## src/rtl/control_fsm_if.sv

```systemverilog
// Handshake/control bundle between control_fsm and the CPU datapath.
// master is the control unit; slave is the datapath/memory side.
interface control_fsm_if #(
    parameter int OPCODE_W   = 5,
    parameter int ALU_MODE_W = 3
);
    logic [OPCODE_W-1:0]   opcode_i;
    logic                  imem_ack_i;
    logic                  dmem_ack_i;
    logic                  branch_cond_i;
    logic                  imem_req_o;
    logic                  ir_load_o;
    logic [ALU_MODE_W-1:0] alu_mode_o;
    logic                  alu_a_sel_o;
    logic                  alu_b_sel_o;
    logic                  dmem_req_o;
    logic                  mem_write_en_o;
    logic                  rf_write_en_o;
    logic                  rf_write_sel_o;
    logic                  pc_inc_o;
    logic                  pc_load_o;
    logic                  fault_o;

    modport master (
        input  opcode_i, imem_ack_i, dmem_ack_i, branch_cond_i,
        output imem_req_o, ir_load_o, alu_mode_o, alu_a_sel_o,
        output alu_b_sel_o, dmem_req_o, mem_write_en_o,
        output rf_write_en_o, rf_write_sel_o, pc_inc_o,
        output pc_load_o, fault_o
    );

    modport slave (
        output opcode_i, imem_ack_i, dmem_ack_i, branch_cond_i,
        input  imem_req_o, ir_load_o, alu_mode_o, alu_a_sel_o,
        input  alu_b_sel_o, dmem_req_o, mem_write_en_o,
        input  rf_write_en_o, rf_write_sel_o, pc_inc_o,
        input  pc_load_o, fault_o
    );
endinterface

```

## src/rtl/control_fsm.sv

```systemverilog
// Multi-cycle control unit for the accumulator CPU: FETCH/DECODE/EXEC/MEM/WB
// sequencing with registered datapath controls and a memory-ack watchdog.
module control_fsm #(
    parameter int OPCODE_W   = 5,
    parameter int ALU_MODE_W = 3,
    parameter int TIMEOUT    = 16
) (
    input logic           clk,
    input logic           rst_n,
    control_fsm_if.master bus
);
    localparam int CNT_W = (TIMEOUT > 2) ? $clog2(TIMEOUT) : 1;
    localparam logic [CNT_W-1:0] CNT_LAST = CNT_W'(TIMEOUT - 1);

    localparam logic [ALU_MODE_W-1:0] ALU_ADD = ALU_MODE_W'(0);
    localparam logic [ALU_MODE_W-1:0] ALU_SH  = ALU_MODE_W'(1);
    localparam logic [ALU_MODE_W-1:0] ALU_NOT = ALU_MODE_W'(2);
    localparam logic [ALU_MODE_W-1:0] ALU_AND = ALU_MODE_W'(3);
    localparam logic [ALU_MODE_W-1:0] ALU_OR  = ALU_MODE_W'(4);
    localparam logic [ALU_MODE_W-1:0] ALU_XOR = ALU_MODE_W'(5);
    localparam logic [ALU_MODE_W-1:0] ALU_BYP = ALU_MODE_W'(6);

    typedef enum logic [2:0] {
        FETCH, DECODE, EXEC, MEM, WB, HALT
    } state_e;

    typedef enum logic [2:0] {
        K_ALU, K_LB, K_SB, K_JMP, K_BR, K_NOP
    } kind_e;

    state_e                state_q;
    kind_e                 kind_q;
    kind_e                 kind_d;
    logic [ALU_MODE_W-1:0] mode_q, mode_d;
    logic                  a_q, a_d;
    logic                  b_q, b_d;
    logic [CNT_W-1:0]      cnt_q;
    logic                  imem_req_q, dmem_req_q, we_q;
    logic                  rf_we_q, rf_sel_q;
    logic                  pc_inc_q, pc_load_q, br_q, fault_q;

    logic [3:0] op;
    logic       lsb;

    assign op  = bus.opcode_i[OPCODE_W-1 -: 4];
    assign lsb = bus.opcode_i[0];

    // bit0 has no meaning for lb/sb/jmpadr, so those variants are reserved
    always_comb begin
        mode_d = ALU_ADD;
        kind_d = K_ALU;
        unique casez (op)
            4'b000?: mode_d = ALU_ADD;
            4'b001?: mode_d = ALU_SH;
            4'b0100: mode_d = ALU_NOT;
            4'b0101: mode_d = ALU_AND;
            4'b0110: mode_d = ALU_OR;
            4'b0111: mode_d = ALU_XOR;
            4'b1000: mode_d = ALU_BYP;
            4'b1001: begin
                mode_d = ALU_BYP;
                kind_d = lsb ? K_NOP : K_LB;
            end
            4'b1010: begin
                mode_d = ALU_BYP;
                kind_d = lsb ? K_NOP : K_SB;
            end
            4'b1011: begin
                mode_d = ALU_BYP;
                kind_d = lsb ? K_NOP : K_JMP;
            end
            4'b1100: kind_d = K_JMP;
            4'b1101, 4'b111?: kind_d = K_BR;
        endcase
        a_d = (op[3:2] == 2'b11) | ((op == 4'b1000) & lsb);
        b_d = (op[3:2] == 2'b11) | ((op[3:2] == 2'b00) & op[0]);
    end

    always_ff @(posedge clk) begin
        if (!rst_n) begin
            state_q    <= FETCH;
            kind_q     <= K_ALU;
            {mode_q, a_q, b_q} <= '0;
            cnt_q      <= '0;
            imem_req_q <= 1'b0;
            dmem_req_q <= 1'b0;
            we_q       <= 1'b0;
            rf_we_q    <= 1'b0;
            rf_sel_q   <= 1'b0;
            pc_inc_q   <= 1'b0;
            pc_load_q  <= 1'b0;
            br_q       <= 1'b0;
            fault_q    <= 1'b0;
        end else begin
            rf_we_q   <= 1'b0;
            rf_sel_q  <= 1'b0;
            pc_inc_q  <= 1'b0;
            pc_load_q <= 1'b0;
            br_q      <= 1'b0;
            unique case (state_q)
                FETCH: begin
                    if (imem_req_q && bus.imem_ack_i) begin
                        imem_req_q <= 1'b0;
                        cnt_q      <= '0;
                        state_q    <= DECODE;
                    end else if (imem_req_q && cnt_q == CNT_LAST) begin
                        imem_req_q <= 1'b0;
                        cnt_q      <= '0;
                        fault_q    <= 1'b1;
                        state_q    <= HALT;
                    end else begin
                        // first cycle after reset only raises the request
                        imem_req_q <= 1'b1;
                        if (imem_req_q) cnt_q <= cnt_q + CNT_W'(1);
                    end
                end
                DECODE: begin
                    kind_q    <= kind_d;
                    mode_q    <= mode_d;
                    a_q       <= a_d;
                    b_q       <= b_d;
                    pc_load_q <= (kind_d == K_JMP);
                    pc_inc_q  <= (kind_d == K_NOP);
                    br_q      <= (kind_d == K_BR);
                    state_q   <= EXEC;
                end
                EXEC: begin
                    if (kind_q == K_LB || kind_q == K_SB) begin
                        dmem_req_q <= 1'b1;
                        we_q       <= (kind_q == K_SB);
                        state_q    <= MEM;
                    end else if (kind_q == K_ALU) begin
                        rf_we_q  <= 1'b1;
                        pc_inc_q <= 1'b1;
                        state_q  <= WB;
                    end else begin
                        {mode_q, a_q, b_q} <= '0;
                        imem_req_q <= 1'b1;
                        state_q    <= FETCH;
                    end
                end
                MEM: begin
                    if (bus.dmem_ack_i) begin
                        dmem_req_q <= 1'b0;
                        we_q       <= 1'b0;
                        cnt_q      <= '0;
                        if (kind_q == K_SB) begin
                            {mode_q, a_q, b_q} <= '0;
                            imem_req_q <= 1'b1;
                            state_q    <= FETCH;
                        end else begin
                            rf_we_q  <= 1'b1;
                            rf_sel_q <= 1'b1;
                            pc_inc_q <= 1'b1;
                            state_q  <= WB;
                        end
                    end else if (cnt_q == CNT_LAST) begin
                        {mode_q, a_q, b_q} <= '0;
                        dmem_req_q <= 1'b0;
                        we_q       <= 1'b0;
                        cnt_q      <= '0;
                        fault_q    <= 1'b1;
                        state_q    <= HALT;
                    end else begin
                        cnt_q <= cnt_q + CNT_W'(1);
                    end
                end
                WB: begin
                    {mode_q, a_q, b_q} <= '0;
                    imem_req_q <= 1'b1;
                    state_q    <= FETCH;
                end
                HALT: state_q <= HALT;
                default: state_q <= HALT;
            endcase
        end
    end

    // ack/compare-qualified strobes resolve in the cycle the input arrives
    assign bus.imem_req_o     = imem_req_q;
    assign bus.ir_load_o      = rst_n & imem_req_q & bus.imem_ack_i;
    assign bus.alu_mode_o     = mode_q;
    assign bus.alu_a_sel_o    = a_q;
    assign bus.alu_b_sel_o    = b_q;
    assign bus.dmem_req_o     = rst_n & dmem_req_q;
    assign bus.mem_write_en_o = rst_n & we_q;
    assign bus.rf_write_en_o  = rst_n & rf_we_q;
    assign bus.rf_write_sel_o = rf_sel_q;
    assign bus.pc_inc_o       = rst_n & (pc_inc_q
                              | (br_q & ~bus.branch_cond_i)
                              | (dmem_req_q & we_q & bus.dmem_ack_i));
    assign bus.pc_load_o      = rst_n & (pc_load_q
                              | (br_q & bus.branch_cond_i));
    assign bus.fault_o        = fault_q;
endmodule

```

## src/flat_wrapper.sv

```systemverilog
// flat-port wrapper written by rule: the top's interface ports become plain ports
module control_fsm_flat 
#(
    parameter int OPCODE_W   = 5,
    parameter int ALU_MODE_W = 3,
    parameter int TIMEOUT    = 16
)
  (clk, rst_n, bus_opcode_i, bus_imem_ack_i, bus_dmem_ack_i, bus_branch_cond_i, bus_imem_req_o, bus_ir_load_o, bus_alu_mode_o, bus_alu_a_sel_o, bus_alu_b_sel_o, bus_dmem_req_o, bus_mem_write_en_o, bus_rf_write_en_o, bus_rf_write_sel_o, bus_pc_inc_o, bus_pc_load_o, bus_fault_o);
  control_fsm_if #(.OPCODE_W(OPCODE_W), .ALU_MODE_W(ALU_MODE_W)) bus_i ();
  input logic clk;
  input logic rst_n;
  input wire logic [$bits(bus_i.opcode_i)-1:0] bus_opcode_i;
  input wire logic [$bits(bus_i.imem_ack_i)-1:0] bus_imem_ack_i;
  input wire logic [$bits(bus_i.dmem_ack_i)-1:0] bus_dmem_ack_i;
  input wire logic [$bits(bus_i.branch_cond_i)-1:0] bus_branch_cond_i;
  output wire logic [$bits(bus_i.imem_req_o)-1:0] bus_imem_req_o;
  output wire logic [$bits(bus_i.ir_load_o)-1:0] bus_ir_load_o;
  output wire logic [$bits(bus_i.alu_mode_o)-1:0] bus_alu_mode_o;
  output wire logic [$bits(bus_i.alu_a_sel_o)-1:0] bus_alu_a_sel_o;
  output wire logic [$bits(bus_i.alu_b_sel_o)-1:0] bus_alu_b_sel_o;
  output wire logic [$bits(bus_i.dmem_req_o)-1:0] bus_dmem_req_o;
  output wire logic [$bits(bus_i.mem_write_en_o)-1:0] bus_mem_write_en_o;
  output wire logic [$bits(bus_i.rf_write_en_o)-1:0] bus_rf_write_en_o;
  output wire logic [$bits(bus_i.rf_write_sel_o)-1:0] bus_rf_write_sel_o;
  output wire logic [$bits(bus_i.pc_inc_o)-1:0] bus_pc_inc_o;
  output wire logic [$bits(bus_i.pc_load_o)-1:0] bus_pc_load_o;
  output wire logic [$bits(bus_i.fault_o)-1:0] bus_fault_o;
  assign bus_i.opcode_i = bus_opcode_i;
  assign bus_i.imem_ack_i = bus_imem_ack_i;
  assign bus_i.dmem_ack_i = bus_dmem_ack_i;
  assign bus_i.branch_cond_i = bus_branch_cond_i;
  assign bus_imem_req_o = bus_i.imem_req_o;
  assign bus_ir_load_o = bus_i.ir_load_o;
  assign bus_alu_mode_o = bus_i.alu_mode_o;
  assign bus_alu_a_sel_o = bus_i.alu_a_sel_o;
  assign bus_alu_b_sel_o = bus_i.alu_b_sel_o;
  assign bus_dmem_req_o = bus_i.dmem_req_o;
  assign bus_mem_write_en_o = bus_i.mem_write_en_o;
  assign bus_rf_write_en_o = bus_i.rf_write_en_o;
  assign bus_rf_write_sel_o = bus_i.rf_write_sel_o;
  assign bus_pc_inc_o = bus_i.pc_inc_o;
  assign bus_pc_load_o = bus_i.pc_load_o;
  assign bus_fault_o = bus_i.fault_o;
  control_fsm #(.OPCODE_W(OPCODE_W), .ALU_MODE_W(ALU_MODE_W), .TIMEOUT(TIMEOUT)) u_core (.clk(clk), .rst_n(rst_n), .bus(bus_i));
endmodule
```

## config.mk

```make
export PLATFORM = asap7
export DESIGN_NAME = control_fsm_flat
export DESIGN_NICKNAME = d
export VERILOG_FILES = /design/src/rtl/control_fsm_if.sv /design/src/rtl/control_fsm.sv /design/src/flat_wrapper.sv
export SDC_FILE = /design/constraint.sdc
export NUM_CORES = 1
export LEC_CHECK = 0
export BUFFER_PORTS_ARGS = -buffer_cell BUFx2_ASAP7_75t_R
export CORE_UTILIZATION = 50
export CORNER = BC
export CTS_CLUSTER_DIAMETER = 30
export DETAILED_ROUTE_END_ITERATION = 16
export PLACE_DENSITY = 0.75
export SETUP_SLACK_MARGIN = 2.0
export SYNTH_ARGS = -nofsm -noshare
export SYNTH_HDL_FRONTEND = slang
export SYNTH_SLANG_ARGS = --single-unit
```

## constraint.sdc

```tcl
# times in ps, capacitances in fF
create_clock -name clk -period 160 [get_ports clk]
set_input_delay 8 -clock clk [delete_from_list [all_inputs] [get_ports clk]]
set_output_delay 8 -clock clk [all_outputs]
set_load 2 [all_outputs]
```

; ---- After elaboration in Yosys (flattened, before gate mapping)
; Cells that the tools add are included.
[classes]
addsub = 1
eq_ne = 36
n_mux = 55
bitwise_logic = 19
reduce_logical = 20
[op_table]
columns = op, n
row1 = two-way mux 3 bit, 15
row2 = one-hot mux 3 bit (5 select lines), 2
row3 = "== test 4 bit, second input constant", 7
row4 = two-way mux 1 bit, 22
row5 = two-way mux 4 bit, 5
row6 = one-hot mux 3 bit (6 select lines), 1
row7 = "== test 4 x 3 -> 1 bit, second input constant", 4
row8 = AND reduction 5 bit, 3
row9 = bitwise AND 1 bit, 13
row10 = "== test 3 x 2 -> 1 bit, second input constant", 4
row11 = "== test 3 bit, second input constant", 4
row12 = one-hot mux 1 bit (4 select lines), 3
row13 = one-hot mux 3 bit (4 select lines), 1
row14 = "inequality test 2 bit, second input constant", 5
row15 = "== test 3 x 1 -> 1 bit, second input constant", 3
row16 = "inequality test 2 x 1 -> 1 bit, second input constant", 4
row17 = one-hot mux 1 bit (2 select lines), 4
row18 = one-hot mux 4 bit (2 select lines), 1
row19 = AND reduction 2 bit, 4
row20 = nonzero test 4 bit, 2
row21 = logical NOT 3 bit, 2
row22 = "inequality test 3 x 2 -> 1 bit, second input constant", 2
row23 = bitwise OR 1 bit, 5
row24 = "adder 4 x 1 -> 4 bit, second input constant", 1
row25 = other kinds (12), 14
[word_totals]
register_bits = 24
input_bits = 10
output_inout_bits = 14
elab_cells = 146

; ---- Longest topological paths before layout
[logic_depth]
ltp_word = 5
depth_mapped = 6
depth_no_buf = 5

; ---- Least setup slack after synthesis
; Ideal clock, no wire load.
[synth_path]
kind = reg-to-reg
from = register u_core.state_q[2]
to = register u_core.pc_inc_q
setup_time_ps = 15.1
arrival_time_ps = 163.8
t_required_ps = 144.9
path_slack_ps = -19.0
path_stages_with_launch = 6
n_path_buf = 1
synth_period_minus_slack_ps = 179.0
cell_sequence = DFFHQNx1 -> BUFx3 -> AND3x1 -> AND3x1 -> AND4x1 -> AO21x1
[synth_via]
elab_chain_cells = 2
elab_cells_between_ends = 4
classes_between = eq/ne: 3 / mux: 1
[synth_lines]
columns = item, line
row1 = start: declaration, control_fsm.sv:31  ; state_e state_q;
row2 = start signal: assignment, control_fsm.sv:81  ; state_q <= FETCH;
row3 = start signal: assignment, control_fsm.sv:105  ; state_q <= DECODE;
row4 = start signal: assignment, control_fsm.sv:110  ; state_q <= HALT;
row5 = == test 3 x 2 -> 1 bit / == test 3 x 1 -> 1 bit (equally long branches), control_fsm.sv:100  ; unique case (state_q)
row6 = one-hot mux 1 bit (3 select lines) (*), control_fsm.sv:100
row7 = end signal: assignment, control_fsm.sv:123  ; pc_inc_q <= (kind_d == K_NOP);
row8 = end: declaration, control_fsm.sv:40  ; logic pc_inc_q, pc_load_q, br_q, fault_q;
; Every way passes the cells marked *; elsewhere a longest branch is shown, timed or not.
; A chain may end at the register's enable or synchronous reset.

; ---- Final worst setup path
[layout_path]
from = register u_core.state_q[1]
to = register u_core.pc_inc_q
; Same word-level chain as after synthesis.

==> impl_metrics.ini <==
[logic_synthesis]
async_flop_share_pct = 0
synth.avg_cell_area_sq_um = 0.1148
syn_area_sq_um = 22.40
ys_warn_count = 1
netlist-cell-type-count = 30
syn-num-nets = 205
yosysSeqAreaShare_pct = 31.25
synthesis.instances = 195
synthFlopType = DFFHQNx1
synth-seq-cells = 24

[sta]
period_needed_ps = 170.2
fmax_ghz = 5.875
slew_viol_final = 0
tns_ps = -103.8
hold_ws_ps = 1.408
setup_viol = 15
slew_headroom_pct = 88.17
finalHoldViolCount = 0
fin_ws_ps = -10.20
worst_pin_slew_ps = 37.87
fin_worst_skew_ps = 4.350
rsz0062_at_grt = yes
fin_crit_sh_pct = 106.4

[power_and_ir_drop]
ir_worst_vdd_v = 0.01315
intPower_mw = 0.9818
switching_power_mw = 0.6051
p_seq_share_pct = 25.6
switching_share_pct = 38.13
power_density_mw_per_mm2 = 53040
comb_power_share_pct = 67.8
pwr-share-clk_pct = 6.6
leakage_nw = 23.30

[placed_design]
pre_cts_ws_ps = -12.35
place_congestion = 0.5010
port_buffers = 23
place_area_sq_um = 27.67
dpl.hpwl_microns = 358.7

[critical_path]
cp_max_fo = 5
end_kind = register
path_cells = NOR2x2 > BUFx6f > AND3x1 > AO32x1 > AND4x2 > AO21x1
slowest_delay_ps = 60
reg2reg_from = u_core.state_q[1]
cp.arrival_ps = 203
rrSetupSlack_ps = -10
critPathCapture = u_core.pc_inc_q
rr_worst_depth = 6
startpoint_type = register
startpoint = u_core.state_q[1]
rr_endpoint = u_core.pc_inc_q
crit_type = register to register
crit_slowest_cell = DFFHQNx2
crit_required_ps = 193

[cts]
cts_tree = done
clkLatencyLatePin_ps = 38
cts_buffer_depth = 2
clk_pin_slew_worst_paths_ps = 33
htree_levels = 1
cts_sinks = 24
cts_root_buf = BUFx2
numCtsBuffers = 3

[drt]
via_per_inst = 6.447
drt_wl_total_microns = 463
postRouteAntennaNets = 0
drt_iter0_drc = 15
routedWlPerCell_microns = 1.533
routed-via-count = 1947
drc = 0
dr.pass1.iters = 2

[final_layout]
final_common_cell = BUFx3
fin_area_sq_um = 29.92
final_net_count = 265
regArea_sq_um = 7.057
drive_gt1_share_pct = 52.36
antenna_cells = 0
final_cell_mix = BUFx3, BUFx2, INVx1
syn_to_final_growth_pct = 33.59
fillers = 226
multiInputGateArea_sq_um = 14.42

[floorplanning]
start_util_pct = 52.03
coreArea_sq_um = 43.04
die_x_microns = 8.692
placementRows = 24
ios = 24
die_h_microns = 8.692
dieArea_sq_um = 75.55

[global_routing]
grt_pass1_vias = 1856
grt_first_pass_wirelength_microns = 781
overflow = 0
grt_max_degree = 19
grt_util_m2_pct = 16.81
grt_usage_pct = 7.800
grtUsagem3_pct = 16.56
busiest_layer = M2
grt_use_m4_pct = 1.783

[run_status]
violations = setup timing
status = finished with violations

[min_path]
hold_depth = 3
worstHoldPathType = input port to register

[run]
max-cap-violations = 0
cell type report:
class,instances,area share [%]
tap,48,4.678
clock inverter,1,0.2437
multi-input combinational,137,48.20
timing repair buffer,64,18.76
inverter,25,3.801
clock buffer,3,0.7310
sequential,24,23.59
flip-flops by register name (all words and copies together), names as in the netlist, 3 cells and up:
signal / cells
u_core.bus.alu_mode_o: 3
u_core.state_q: 3
u_core.cnt_q: 4
u_core.kind_q: 3
logic make-up after synthesis:
logic type / count (synthesis) / share of synthesized area, %
AND/OR/NAND/NOR: 83 / 34.51
flip-flops: 24 / 31.25
buffers and inverters: 34 / 8.464
XOR/XNOR: 2 / 1.432
AO/OA/AOI/OAI: 52 / 24.35
critical path, delay by kind of cell (launching register included):
| family | cells | cell delay, ps |
|---|---|---|
| AND/OR/NAND/NOR | 3 | 58 |
| buffers and inverters | 1 | 15 |
| flip-flops | 1 | 60 |
| AO/OA/AOI/OAI | 2 | 32 |
per-stage QoR:
stage               power, mW  utilization, %  instances
finish                  1.587           69.51        302
CTS                     1.553           67.95        298
floorplan               1.138               -        195
global route            1.637           69.51        302
detailed placement      1.371           64.30        283
global placement        1.361           64.30        283
power by group through the flow:
stage | registers, mW | logic, mW | clock network (mW)
3_3_place_gp | 0.414 | 0.947 | 0
5_1_grt | 0.410 | 1.12 | 0.112
6_report | 0.406 | 1.08 | 0.104
2_1_floorplan | 0.404 | 0.734 | 0
3_5_place_dp | 0.415 | 0.957 | 0
4_1_cts | 0.405 | 1.04 | 0.105
Yosys cell counts (4+ instances only):
library cell   n  share of area (%)
BUFx2          5                1.6
OR3x1          6                2.3
AO21x1        19                7.4
AND2x2        15                5.9
NOR2x1        12                4.7
DFFHQNx1      24                 31
AND4x1         4                1.8
OA21x2        11                5.0
INVx1         25                4.9
AND3x1        18                7.0
OR2x2          4                1.6
OA211x2       11                5.7
AND5x1         4                2.1
NAND2x1       10                3.9
layer usage:
| layer | routed length [microns] | share of wire, % |
|---|---|---|
| M2 | 171 | 37 |
| M3 | 242 | 52 |
| M4 | 34 | 7.3 |
| M5 | 15 | 3.2 |
| M6 | 0 | 0 |
| M7 | 0 | 0 |
worst min-delay path by stage:
stage               slack [ps]             from           to
global placement            31  bus_opcode_i[4]  u_core.br_q
detailed placement          33  bus_opcode_i[4]  u_core.br_q
global route                 2  bus_opcode_i[4]  u_core.br_q
floorplan                   11  bus_opcode_i[4]  u_core.br_q
CTS                          1  bus_opcode_i[4]  u_core.br_q
finish                       1  bus_opcode_i[4]  u_core.br_q
what timing repair did:
item                       in CTS  in global routing
setup buffers                   8                  4
setup endpoints to repair      19                 20
gates resized for setup         9                  6
hold buffers                    3                  0
pin swaps                       9                 18
hold endpoints to repair        9                  0
Note: power is estimated with default switching activity, not from simulation.
